$ cat src/rtl/cycle_sequencer.sv
`default_nettype none
// ============================================================================
// Module : cycle_sequencer
// Brief  : multi-cycle instruction sequencer with memory/IO waits and halt/step debug
// Rev    : 1.0
// ============================================================================
module cycle_sequencer #(
  parameter int IMEM_WAIT = 0,
  parameter int DMEM_WAIT = 1,
  parameter int CNT_W     = 16
) (
  input  logic             i_clk,
  input  logic             i_rst,
  input  logic             i_halt_op,
  input  logic             i_in_op,
  input  logic             i_out_op,
  input  logic             i_dmem_op,
  input  logic             i_in_valid,
  input  logic             i_out_ready,
  input  logic             i_resume,
  input  logic             i_step_mode,
  input  logic             i_step,
  output logic             o_ir_ld,
  output logic             o_commit,
  output logic             o_pc_adv,
  output logic             o_in_ack,
  output logic             o_out_valid,
  output logic             o_halted,
  output logic             o_paused,
  output logic [2:0]       o_state,
  output logic [CNT_W-1:0] o_instr_cnt
);

  localparam int                WAIT_W      = 8;
  localparam logic [WAIT_W-1:0] c_imem_last = WAIT_W'(IMEM_WAIT);
  localparam logic [WAIT_W-1:0] c_dmem_last = WAIT_W'(DMEM_WAIT - 1);

  typedef enum logic [2:0] {
    ST_FETCH  = 3'd0,
    ST_DECODE = 3'd1,
    ST_EXEC   = 3'd2,
    ST_MEM    = 3'd3,
    ST_IO_IN  = 3'd4,
    ST_IO_OUT = 3'd5,
    ST_HALTED = 3'd6,
    ST_PAUSE  = 3'd7
  } state_t;

  state_t            r_state;
  logic [WAIT_W-1:0] r_wait;
  logic [CNT_W-1:0]  r_instr_cnt;

  logic   w_fetch_done;
  logic   w_mem_done;
  logic   w_in_done;
  logic   w_out_done;
  logic   w_commit;
  logic   w_resume;
  state_t w_after_commit;

  assign w_fetch_done   = (r_state == ST_FETCH)  && (r_wait == c_imem_last);
  assign w_mem_done     = (r_state == ST_MEM)    && (r_wait == c_dmem_last);
  assign w_in_done      = (r_state == ST_IO_IN)  && i_in_valid;
  assign w_out_done     = (r_state == ST_IO_OUT) && i_out_ready;
  assign w_commit       = (r_state == ST_EXEC) || w_mem_done || w_in_done || w_out_done;
  assign w_resume       = (r_state == ST_HALTED) && i_resume;
  assign w_after_commit = i_step_mode ? ST_PAUSE : ST_FETCH;

  // Strobes are masked while reset is held so the FETCH state seen during reset emits nothing.
  assign o_ir_ld     = w_fetch_done & ~i_rst;
  assign o_commit    = w_commit & ~i_rst;
  assign o_pc_adv    = (w_commit | w_resume) & ~i_rst;
  assign o_in_ack    = w_in_done & ~i_rst;
  assign o_out_valid = (r_state == ST_IO_OUT) & ~i_rst;
  assign o_halted    = (r_state == ST_HALTED);
  assign o_paused    = (r_state == ST_PAUSE);
  assign o_state     = r_state;
  assign o_instr_cnt = r_instr_cnt;

  always_ff @(posedge i_clk or posedge i_rst) begin
    if (i_rst) begin
      r_state     <= ST_FETCH;
      r_wait      <= '0;
      r_instr_cnt <= '0;
    end else begin
      if (w_commit) begin
        r_instr_cnt <= r_instr_cnt + CNT_W'(1);
      end
      case (r_state)
        ST_FETCH: begin
          if (w_fetch_done) begin
            r_wait  <= '0;
            r_state <= ST_DECODE;
          end else begin
            r_wait <= r_wait + WAIT_W'(1);
          end
        end
        ST_DECODE: begin
          r_wait <= '0;
          if (i_halt_op)      r_state <= ST_HALTED;
          else if (i_in_op)   r_state <= ST_IO_IN;
          else if (i_out_op)  r_state <= ST_IO_OUT;
          else if (i_dmem_op) r_state <= ST_MEM;
          else                r_state <= ST_EXEC;
        end
        ST_EXEC: r_state <= w_after_commit;
        ST_MEM: begin
          if (w_mem_done) begin
            r_wait  <= '0;
            r_state <= w_after_commit;
          end else begin
            r_wait <= r_wait + WAIT_W'(1);
          end
        end
        ST_IO_IN:  if (w_in_done)  r_state <= w_after_commit;
        ST_IO_OUT: if (w_out_done) r_state <= w_after_commit;
        ST_HALTED: if (i_resume)   r_state <= ST_FETCH;
        ST_PAUSE:  if (i_step || !i_step_mode) r_state <= ST_FETCH;
        default:   r_state <= ST_FETCH;
      endcase
    end
  end

endmodule
`default_nettype wire

$ cat config.mk
export PLATFORM = asap7
export DESIGN_NAME = cycle_sequencer
export DESIGN_NICKNAME = d
export VERILOG_FILES = /design/src/rtl/cycle_sequencer.sv
export SDC_FILE = /design/constraint.sdc
export NUM_CORES = 1
export LEC_CHECK = 0
export BUFFER_PORTS_ARGS = -buffer_cell BUFx2_ASAP7_75t_R
export CORE_MARGIN = 1
export CORE_UTILIZATION = 40
export CORNER = BC
export CTS_BUF_LIST = BUFx8_ASAP7_75t_R BUFx16f_ASAP7_75t_R
export CTS_CLUSTER_SIZE = 24
export DETAILED_ROUTE_END_ITERATION = 10
export PLACE_DENSITY_LB_ADDON = 0.25
export SLEW_MARGIN = 20
export SYNTH_ARGS = -nofsm -noshare
export SYNTH_HDL_FRONTEND = slang
export SYNTH_SLANG_ARGS = --single-unit
export TNS_END_PERCENT = 10
$ cat constraint.sdc
# times in ps, capacitances in fF
create_clock -name i_clk -period 398 [get_ports i_clk]
set_input_delay 79.6 -clock i_clk [delete_from_list [all_inputs] [get_ports i_clk]]
set_output_delay 79.6 -clock i_clk [all_outputs]
set_load 1 [all_outputs]
-- Word-level counts from Yosys, hierarchy flattened
Cells that the tools add are included.
- register bits: 27
- input port bits: 11
- equality and inequality tests: 13
- bitwise gates (word level): 7
- reductions and logical operators: 14
- add/subtract/negate cells: 2
- multiplexer cells: 15
- operators by type and width (cell ; number):
    $mux 3 ; 10
    $pmux 3 s8 ; 1
    $pmux 8 s3 ; 1
    $add 16x1->16 const B ; 1
    $mux 8 ; 2
    $eq 3x3->1 const B ; 4
    $ne 2x2->1 const B ; 5
    $add 8x1->8 const B ; 1
    $logic_not 8->1 ; 1
    $eq 3x2->1 const B ; 2
    $reduce_and 6->1 ; 1
    $and 1x1->1 ; 5
    $logic_and 1x1->1 ; 5
    $logic_or 1x1->1 ; 4
    $eq 3x1->1 const B ; 1
    $logic_not 3->1 ; 1
    $reduce_bool 3->1 ; 1
    $ne 2x1->1 const B ; 1
    $logic_not 1->1 ; 1
    $mux 1 ; 1
    $not 1->1 ; 1
    $or 1x1->1 ; 1

-- Depth between registers and ports, before layout
Gate-level depths: netlist (run 1).
- depth after elaboration: 7
- depth in mapped cells: 6
- mapped depth without buffers: 5

-- Worst setup path before layout (run 1)
Ideal clock, no wire load.
- path kind: input-to-output
- from: input port i_rst
- to: output port o_ir_ld
- path slack: 137.3 ps
- arrival: 181.1 ps
- stages: 2
- buffers on the path: 0
- cells stage by stage: INVx1 AND5x1
- word-level cells in the longest chain between the ends: 2
- ends and longest elaborated chain (what ; RTL line ; source):
    start: declaration ; 13 ; input logic i_rst,
    $not 1->1 ; 70 ; assign o_ir_ld = w_fetch_done & ~i_rst;
    $and 1x1->1 ; 70 ;
    end: declaration ; 23 ; output logic o_ir_ld,
Every way passes these cells.

-- Final worst setup path (run 1)
- from: register r_state[0] (netlist: o_state[0])
- to: output port o_commit
- word-level cells in the longest chain between the ends: 6
- elaborated cells on any way between the ends: 11
- classes of those cells: eq/ne: 4; bitwise: 1; reduce/logical: 6
- ends and longest elaborated chain (what ; RTL line ; source):
    start: declaration ; 49 ; state_t r_state;
    start signal: assignment ; 106 ; ST_EXEC: r_state <= w_after_commit;
    start signal: assignment ; 110 ; r_state <= w_after_commit;
    start signal: assignment ; 115 ; ST_IO_IN: if (w_in_done) r_state <= w_after_commit;
    $eq 3x2->1 ; 62 ; assign w_mem_done = (r_state == ST_MEM) && (r_wait == c_dmem_last);
    $logic_and 1x1->1 ; 62 ;
    $logic_or 1x1->1 (2 in series) ; 65 ; assign w_commit = (r_state == ST_EXEC) || w_mem_done || w_in_done || w_out_done;
    $logic_or 1x1->1 (*) ; 65 ;
    $and 1x1->1 (*) ; 71 ; assign o_commit = w_commit & ~i_rst;
    end: declaration ; 24 ; output logic o_commit,
Mark *: on every way between the ends. The rest lies on a longest branch, timed or not.

==> results.txt, run 1 <==
Result of the run = finished clean
Half-perimeter wire length after placement = 330 um
Arrival time reported for the critical path endpoint = 215 ps
Count of input and output buffers = 36
Required time of the critical path = 318 ps
Path type of the worst min-delay path = reg2reg
TritonCTS clock tree = built
DR vias/cell = 5.99
Non-Filler Instances = 283
Root buffer cell = BUFx8
Area of the multi-input gates = 11.5 um^2
FMAX = 3400 MHz
RSZ-0062 raised after global routing = false
Overflow left after global routing = 0
Number of antenna cells inserted = 0
Minimum period implied by the final worst setup slack = 294 ps
Worst skew pair latency = 35 ps
CTS resizes = 0
I/O Pins = 37
Initial drt markers = 56
Crit-path max cell delay = 74 ps
Number of nets with antenna violations after detailed routing = 0
Design internal power = 248 uW
Maximum number of pins on one net before global-route repair = 23
Async set or reset register ratio after synthesis = 1.00
Share of the clock period used by the worst path = 0.740
Global-route wire length before repair = 692 um
Instance count after placement with tap cells included = 279
Post-route setup TNS = 0 ps
Number of slew-limit violations in the final report = 0
Horiz. Die Dim = 9.62 um
Fraction of final layout cells with drive strength greater than 1 = 0.345
Vias = 1694
Cts-stage hold buffer count = 0
MaxCap Viol Count = 0
Storage cell area = 10.2 um^2
Net switching component of the power = 172 uW
Leakage component of the power = 0.0145 uW
Average instance area after synthesis = 0.142 um^2
Start-to-end type of the worst setup path = reg2out
Placeable core area = 55.1 um^2
Summed instance area of the synthesized netlist = 23.2 um^2
Number of H-tree branching levels = 1
CP Cell Sequence = INVx1 > AO21x1 > AOI22x1 > NOR2x1 > BUFx2
Highest ir drop seen on vdd = 0.00367 V
Power Dens Cells = 14400 nW/um^2
Portion of total power attributed to sequential cells = 0.335
Site Rows = 27
Number of endpoints with negative hold slack in the final report = 0
Slowest CP cell = DFFASRHQNx1
Transition time of the tightest slew-check pin = 78.9 ps
Synth cell count leaders = DFFASRHQNx1, INVx1, OR3x1
Count of unresolved DRC violations after routing = 0
Sw Ratio = 0.410
DIE HEIGHT = 9.62 um
Number of inserted filler cells in the final layout = 332
Fraction of synthesized cell area taken by the top area cell type = 0.441
Sequential element share of the synthesized area = 0.441
P&R area growth vs syn = 25.3%
Sort of element at the start of the critical path = register
Wirelength, routed = 425 um
Tightest hold margin = 50.1 ps
Initial core utilization = 0.421
Average wire length per cell after detail routing = 1.50 um
Number of failing setup endpoints in the final timing report = 0
Worst slew margin relative to its limit = 0.753
Number of distinct library cells after synthesis = 30
Library cell occupying the most area in the post-synthesis netlist = DFFASRHQNx1
Clock slew seen by the registers of the worst setup and hold paths = 14 ps
Endpoint class of the critical path = primary output
CTS sink cnt = 27
Synthesis-stage register bit count = 27
Kind of cell adding the most delay to the critical path = flip-flops
Placer congestion estimate = 0.520
Buffer depth of the longest clock path = 2
Synth warn = 1
Leading register cell type out of synthesis = DFFASRHQNx1
CTS Buf Count = 3
Drt first pass iters = 3
Combined buffer and inverter count along the critical path = 2
Combinational Power Share = 0.507
Post-Syn Instances = 164
Overall track demand over capacity in global routing = 0.0583
Clock power share = 0.158
DIE AREA = 92.5 um^2
Largest driver fanout on the critical path = 14
Leading cell types by total area after synthesis = DFFASRHQNx1, XNOR2x2, INVx1
Post-CTS Setup Repair Bufs = 0
Via count of the first global-routing pass = 1569
Final-stage net count = 241
Clock skew = 1.73 ps
routing by layer:
layer / wire (um) / GRT usage
M3: 203 / 0.112
M2: 162 / 0.135
M5: 17 / 0.0152
M6: 0 / 0
M7: 0 / 0
M4: 41 / 0.0228
flip-flops by register name, summed over array words and instances, names as in the netlist:
name / flops
o_instr_cnt: 16
r_wait: 8
o_state: 3
logic make-up (layout without fill, tap and decap cells):
logic type	Yosys count	after routing	share of synthesized area
and+or+nand+nor	62	62	0.249
buffers and inverters	31	70	0.0628
AOI/OAI and AO/OA	29	29	0.147
DFF	27	27	0.441
xor gates and xnor gates	14	14	0.0980
other	1	27	0.00188
path summary, 6_finish.rpt:
path	startpoint	end	slack, ps	cells after the start
max	o_state[0]$_DFFE_PP0P_	o_commit	104	5
min	o_instr_cnt[13]$_DFFE_PP0P_	o_instr_cnt[13]$_DFFE_PP0P_	50	2
max reg2reg	o_state[1]$_DFFE_PP0P_	o_instr_cnt[10]$_DFFE_PP0P_	146	6
min reg2reg	o_instr_cnt[13]$_DFFE_PP0P_	o_instr_cnt[13]$_DFFE_PP0P_	50	2
max in group asynchronous	i_rst	o_instr_cnt[2]$_DFFE_PP0P_	285	3
min in group asynchronous	i_rst	o_instr_cnt[15]$_DFFE_PP0P_	59	2
power groups by stage:
stage | registers [uW] | clock network [uW] | logic [uW]
after floorplan | 128 | 0 | 178
after global placement | 142 | 0 | 213
after detailed placement | 142 | 0 | 213
after CTS | 140 | 66.8 | 214
after global routing | 142 | 69.9 | 223
final | 141 | 66.2 | 213
cell type report:
class                           instances  area share
Tap cell                               54      0.0542
Clock inverter                          1     0.00150
Tie cell                               27      0.0406
Timing Repair Buffer                   38      0.0963
Sequential cell                        27       0.352
Multi-Input combinational cell        105       0.395
Inverter                               28      0.0426
Clock buffer                            3      0.0181
stage by stage:
stage | utilization | setup WS (ps) | total power, uW | area [um^2]
2_1_floorplan | - | 137 | 306 | 24.3
3_3_place_gp | 0.517 | 146 | 355 | 28.5
3_5_place_dp | 0.517 | 144 | 356 | 28.5
4_1_cts | 0.528 | 105 | 422 | 29.1
5_1_grt | 0.528 | 96.3 | 436 | 29.1
6_report | 0.528 | 104 | 420 | 29.1
worst register-to-register path: cells and delay by family (launching register included):
family	cells	stage delay, ps
DFF	1	72
and+or+nand+nor	2	68
AOI/OAI and AO/OA	1	15
buffers and inverters	2	63
xor gates and xnor gates	1	22
cells in the final DEF (no fill, tap or decap), types with 2 or more instances in the layout:
master       Yosys  final
OR2x2            4      4
OA21x2           5      5
NAND2x1          6      6
AND4x1           3      3
XNOR2x2         10     10
OR3x1           13     13
OR4x1            6      6
XNOR2x1          2      2
XOR2x2           2      2
AND2x2          11     11
BUFx8            0      3
DFFASRHQNx1     27     27
AO21x1           7      7
OR5x1            4      4
INVx1           27     28
NOR2x1           4      4
BUFx2            3     36
TIEHIx1          1     27
BUFx3            0      2
OA211x2          2      2
AND3x1           8      8
OAI21x1          9      9
Power figures use the tool's default switching activity.
==> inputs of run 2 (changes only) <==
==> constraint.sdc (replaced) <==
# times in ps, capacitances in fF
create_clock -name i_clk -period 264 [get_ports i_clk]
set_input_delay 52.8 -clock i_clk [delete_from_list [all_inputs] [get_ports i_clk]]
set_output_delay 52.8 -clock i_clk [all_outputs]
set_load 1 [all_outputs]
==> run 2 against run 1 <==
Clock skew rose by 0.34 ps; combinational power rose by 62%; worst setup slack got worse by 85 ps; hold slack got worse by 27 ps; clock-buffer cell count did not move; highest routed layer unchanged; routed wire length rose by 0.24%; critical endpoint is now o_ir_ld; non-clock buffer count rose by 3; global-route usage barely moved; sequential cell count did not move; clock power rose by 53%.
==> results.txt, run 2 (same netlist as run 1, synthesis figures left out) <==
Transition time of the tightest slew-check pin = 61.8 ps (was 78.9 ps)
Endpoint class of the critical path = primary output (unchanged)
TritonCTS clock tree = built (unchanged)
Minimum period implied by the final worst setup slack = 245 ps
Vias = 1654 (was 1694)
Initial drt markers = 40 (was 56)
Post-route setup TNS = 0 ps (unchanged)
Maximum number of pins on one net before global-route repair = 27 (was 23)
Post-CTS Setup Repair Bufs = 0 (unchanged)
Number of flip-flops in the largest register = 16 (unchanged)
Count of input and output buffers = 36 (unchanged)
Highest ir drop seen on vdd = 0.00439 V (was 0.00367 V)
Number of H-tree branching levels = 1 (unchanged)
Wirelength, routed = 426 um (was 425 um)
Global-route wire length before repair = 680 um (was 692 um)
CTS resizes = 0 (unchanged)
Commonest non-fill, non-tap cell in the layout = BUFx2 (unchanged)
Power Dens Cells = 22000 nW/um^2 (was 14400 nW/um^2)
I/O Pins = 37 (unchanged)
Placeable core area = 55.1 um^2 (unchanged)
Final total power = 645 uW (was 420 uW)
Cts-stage hold buffer count = 0 (unchanged)
Final-stage net count = 244 (was 241)
Clock slew seen by the registers of the worst setup and hold paths = 15 ps (was 14 ps)
Required time of the critical path = 211 ps (was 318 ps)
Leakage component of the power = 0.0147 uW (was 0.0145 uW)
CTS sink cnt = 27 (unchanged)
RSZ-0062 raised after global routing = false (unchanged)
P&R area growth vs syn = 26.4% (was 25.3%)
Number of endpoints with negative hold slack in the final report = 0 (unchanged)
Commonest non-fill, non-tap cells in the layout = BUFx2, INVx1, DFFASRHQNx1, TIEHIx1, OR3x1 (unchanged)
Worst slew margin relative to its limit = 0.807 (was 0.753)
MaxCap Viol Count = 0 (unchanged)
Number of failing setup endpoints in the final timing report = 0 (unchanged)
Drt first pass iters = 3 (unchanged)
Buffer depth of the longest clock path = 2 (unchanged)
Largest driver fanout on the critical path = 7 (was 14)
Site Rows = 27 (unchanged)
Start-to-end type of the worst setup path = reg2out (unchanged)
Root buffer cell = BUFx8 (unchanged)
Sort of element at the start of the critical path = register (unchanged)
Fraction of final layout cells with drive strength greater than 1 = 0.353 (was 0.345)
Placer congestion estimate = 0.513 (was 0.520)
Startpoint of the worst register-to-register path = o_instr_cnt[1]$_DFFE_PP0P_ (was o_state[1]$_DFFE_PP0P_)
Horiz. Die Dim = 9.62 um (unchanged)
Number of antenna cells inserted = 0 (unchanged)
FMAX = 4070 MHz
DR vias/cell = 5.78 (was 5.99)
DIE AREA = 92.5 um^2 (unchanged)
Worst skew pair latency = 36 ps (was 35 ps)
Count of unresolved DRC violations after routing = 0 (unchanged)
Arrival time reported for the critical path endpoint = 193 ps (was 215 ps)
Overflow left after global routing = 0 (unchanged)
Initial core utilization = 0.421 (unchanged)
Number of slew-limit violations in the final report = 0 (unchanged)
Result of the run = finished clean (unchanged)
Clock skew = 2.06 ps (was 1.73 ps)
CTS Buf Count = 3 (unchanged)
Path type of the worst min-delay path = in2async (was reg2reg)
Launch point of the critical path = r_wait[0]$_DFFE_PP0P_ (was o_state[0]$_DFFE_PP0P_)
Via count of the first global-routing pass = 1573 (was 1569)
Overall track demand over capacity in global routing = 0.0588 (was 0.0583)
Average wire length per cell after detail routing = 1.49 um (was 1.50 um)
Share of the clock period used by the worst path = 0.930
DIE HEIGHT = 9.62 um (unchanged)
Half-perimeter wire length after placement = 339 um (was 330 um)
Number of nets with antenna violations after detailed routing = 0 (unchanged)
-- run 2: per-stage QoR --
step           hold WS (ps)  setup slack (ps)  cell area [um^2]  utilization  std cells
2_1_floorplan          48.2              48.0              24.3            -        190
3_3_place_gp           47.8              44.2              28.8        0.522        282
3_5_place_dp           50.5              42.1              28.8        0.522        282
4_1_cts                22.2              19.6              29.3        0.532        286
5_1_grt                22.7              14.4              29.3        0.532        286
6_report               23.0              18.5              29.3        0.532        286
-- run 2: where the power goes --
part           internal (uW)  total [uW]  switching (uW)  leakage [uW]
registers                159         198            39.1       0.00292
logic                    171         346             175        0.0114
clock network           52.8         101            48.2      0.000473
-- run 2: routing by layer --
metal | global-route usage | wire [um]
M2 | 0.133 | 166
M3 | 0.112 | 201
M4 | 0.0178 | 33
M5 | 0.0262 | 24
M6 | 0 | 0
M7 | 0 | 0
-- run 2: path summary, 6_finish.rpt --
path	endpoint	slack [ps]	depth (start not counted)
max	o_ir_ld	19	4
min	o_state[0]$_DFFE_PP0P_	23	2
max reg2reg	o_instr_cnt[13]$_DFFE_PP0P_	39	5
min reg2reg	o_instr_cnt[13]$_DFFE_PP0P_	50	2
max in group asynchronous	o_instr_cnt[3]$_DFFE_PP0P_	189	3
min in group i_clk	o_instr_cnt[13]$_DFFE_PP0P_	50	2
-- run 2: layout make-up --
class | count | area [um^2]
Tie cell | 27 | 1.18
Clock inverter | 1 | 0.0437
Timing Repair Buffer | 41 | 3.06
Clock buffer | 3 | 0.525
Tap cell | 54 | 1.57
Sequential cell | 27 | 10.2
Fill cell | 303 | 25.8
Inverter | 28 | 1.24
Multi-Input combinational cell | 105 | 11.5
-- run 2: critical path: stages (launching register included) --
cell and delay (ps):
DFFASRHQNx1 58, AND4x1 30, AND2x2 22, AND5x1 31
BUFx2 15
==> inputs of run 3 (changes only) <==
--- a/config.mk
+++ b/config.mk
@@ -6,6 +6,7 @@
 export NUM_CORES = 1
 export LEC_CHECK = 0
 export BUFFER_PORTS_ARGS = -buffer_cell BUFx2_ASAP7_75t_R
+export CORE_ASPECT_RATIO = 0.7
 export CORE_MARGIN = 1
 export CORE_UTILIZATION = 40
 export CORNER = BC
==> run 3 against run 2 <==
Hold slack improved by 13 ps; sequential cell count did not move; clock skew grew 0.15 ps; clock power about the same; first-iteration DRC count grew 20%; global-route usage down 0.17 points; critical endpoint is now o_pc_adv; largest cell class unchanged.
==> results.txt, run 3 (same netlist as run 1, synthesis figures left out) <==
Result of the run = finished clean (unchanged)
Average wire length per cell after detail routing = 1.49 um (about the same)
Post-route setup TNS = 0 ps (unchanged)
Number of antenna cells inserted = 0 (unchanged)
Via count of the first global-routing pass = 1555 (was 1573)
Path type of the worst min-delay path = in2async (unchanged)
P&R area growth vs syn = 25.6% (was 26.4%)
Worst slew margin relative to its limit = 0.788 (was 0.807)
CTS Buf Count = 3 (unchanged)
Placeable core area = 56.3 um^2 (was 55.1 um^2)
Number of failing setup endpoints in the final timing report = 0 (unchanged)
CTS sink cnt = 27 (unchanged)
Maximum number of pins on one net before global-route repair = 20 (was 27)
Number of nets with antenna violations after detailed routing = 0 (unchanged)
Initial core utilization = 0.412 (was 0.421)
Final total power = 645 uW (about the same)
Minimum period implied by the final worst setup slack = 245 ps (about the same)
Sort of element at the start of the critical path = register (unchanged)
DR vias/cell = 6.02 (was 5.78)
Largest driver fanout on the critical path = 8 (was 7)
Number of flip-flops in the largest register = 16 (unchanged)
DIE HEIGHT = 8.37 um (was 9.62 um)
FMAX = 4090 MHz (was 4070 MHz)
Fraction of final layout cells with drive strength greater than 1 = 0.358 (was 0.353)
GR peak layer = M2 (unchanged)
Site Rows = 23 (was 27)
Placed standard-cell area = 28.5 um^2 (was 28.8 um^2)
Start-to-end type of the worst setup path = reg2out (unchanged)
Drt first pass iters = 4 (was 3)
Final design utilization = 0.517 (was 0.532)
Post-CTS Setup Repair Bufs = 0 (unchanged)
M2 usage in global routing = 0.141 (was 0.133)
MaxCap Viol Count = 0 (unchanged)
Initial drt markers = 48 (was 40)
Arrival time reported for the critical path endpoint = 192 ps (was 193 ps)
Startpoint of the worst register-to-register path = o_state[0]$_DFFE_PP0P_ (was o_instr_cnt[1]$_DFFE_PP0P_)
Count of input and output buffers = 36 (unchanged)
Number of slew-limit violations in the final report = 0 (unchanged)
Count of unresolved DRC violations after routing = 0 (unchanged)
Commonest non-fill, non-tap cell in the layout = BUFx2 (unchanged)
Worst skew pair latency = 36 ps (about the same)
Buffer depth of the longest clock path = 2 (unchanged)
Placer congestion estimate = 0.534 (was 0.513)
M4 track demand over resource = 0.0221 (was 0.0178)
DIE AREA = 93.0 um^2 (was 92.5 um^2)
Transition time of the tightest slew-check pin = 67.9 ps (was 61.8 ps)
Area of the multi-input gates = 11.5 um^2 (unchanged)
Root buffer cell = BUFx8 (unchanged)
Number of H-tree branching levels = 1 (unchanged)
Highest ir drop seen on vdd = 0.00797 V (was 0.00439 V)
CP Cell Sequence = INVx1 > AO21x1 > AOI22x1 > AOI21x1 > BUFx2 (was AND4x1 > AND2x2 > AND5x1 > BUFx2)
Logic depth of the worst register-to-register path = 6 (was 5)
Commonest non-fill, non-tap cells in the layout = BUFx2, INVx1, DFFASRHQNx1, TIEHIx1, OR3x1 (unchanged)
I/O Pins = 37 (unchanged)
Share of the clock period used by the worst path = 0.927 (was 0.930)
Wirelength, routed = 415 um (was 426 um)
TritonCTS clock tree = built (unchanged)
Leakage component of the power = 0.0149 uW (was 0.0147 uW)
Clock slew seen by the registers of the worst setup and hold paths = 14 ps (was 15 ps)
Clock skew = 2.21 ps (was 2.06 ps)
Cts-stage hold buffer count = 0 (unchanged)
Vias = 1674 (was 1654)
Power Dens Cells = 22100 nW/um^2 (was 22000 nW/um^2)
Overflow left after global routing = 0 (unchanged)
Overall track demand over capacity in global routing = 0.0571 (was 0.0588)
Required time of the critical path = 211 ps (about the same)
Endpoint class of the critical path = primary output (unchanged)
Global-route wire length before repair = 688 um (was 680 um)
Slowest CP cell = DFFASRHQNx1 (unchanged)
Flop-to-flop setup slack = 35 ps (was 39 ps)
RSZ-0062 raised after global routing = false (unchanged)
Crit-path max cell delay = 60 ps (was 58 ps)
Final-stage net count = 244 (unchanged)
Storage cell area = 10.2 um^2 (unchanged)
M3 capacity usage during global routing = 0.0978 (was 0.112)
CTS resizes = 0 (unchanged)
Number of endpoints with negative hold slack in the final report = 0 (unchanged)
Number of inserted filler cells in the final layout = 318 (was 303)
Post-route cell area = 29.1 um^2 (was 29.3 um^2)
Half-perimeter wire length after placement = 326 um (was 339 um)
Horiz. Die Dim = 11.1 um (was 9.62 um)
Endpoint of the lowest-slack register-to-register path = o_instr_cnt[10]$_DFFE_PP0P_ (was o_instr_cnt[13]$_DFFE_PP0P_)
run 3: cell count changes in the layout (fill, tap and decap cells not counted):
cell,change
INVx1,-1
INVx4,+1
run 3: metal layers:
metal	up-vias	wire, um
M7	-	0
M6	0	0
M5	0	26
M4	36	35
M3	101	174
M2	879	179
M1	658	-
run 3: power by group:
group	internal (uW)	switching, uW	total (uW)	leakage [uW]
sequential	159	37.9	197	0.00292
combinational	168	176	344	0.0115
clock	54.2	49.8	104	0.000522
total	381	264	645	0.0149
run 3: critical path: cells and delay by family, from the launching register on:
family / cells / cell delay (ps)
buffers and inverters: 2 / 43
AOI/OAI and AO/OA: 3 / 53
DFF: 1 / 60
run 3: worst max path at each step:
stage                               startpoint                           to  slack (ps)
detailed placement      o_state[0]$_DFFE_PP0P_  o_instr_cnt[10]$_DFFE_PP0P_          40
floorplan           o_instr_cnt[1]$_DFFE_PP0P_  o_instr_cnt[13]$_DFFE_PP0P_          48
global route            o_state[0]$_DFFE_PP0P_                     o_pc_adv          13
global placement    o_instr_cnt[0]$_DFFE_PP0P_  o_instr_cnt[13]$_DFFE_PP0P_          42
finish                  o_state[0]$_DFFE_PP0P_                     o_pc_adv          19
CTS                     o_state[0]$_DFFE_PP0P_                     o_pc_adv          20
run 3: stage by stage:
| stage | setup WS, ps | hold slack, ps | std cells |
|---|---|---|---|
| final | 19.3 | 35.5 | 278 |
| after global routing | 12.9 | 36.5 | 278 |
| after CTS | 20.4 | 35.9 | 278 |
| after detailed placement | 40.1 | 49.9 | 274 |
| after global placement | 41.7 | 49.8 | 274 |
| after floorplan | 48.0 | 48.2 | 190 |
run 3: final cells by class:
| class | instances | area share |
|---|---|---|
| clock buffer | 3 | 0.0180 |
| clock inverter | 1 | 0.00300 |
| inverter | 28 | 0.0425 |
| multi-input combinational | 105 | 0.394 |
| sequential | 27 | 0.351 |
| tap | 46 | 0.0460 |
| tie | 27 | 0.0405 |
| timing repair buffer | 41 | 0.105 |
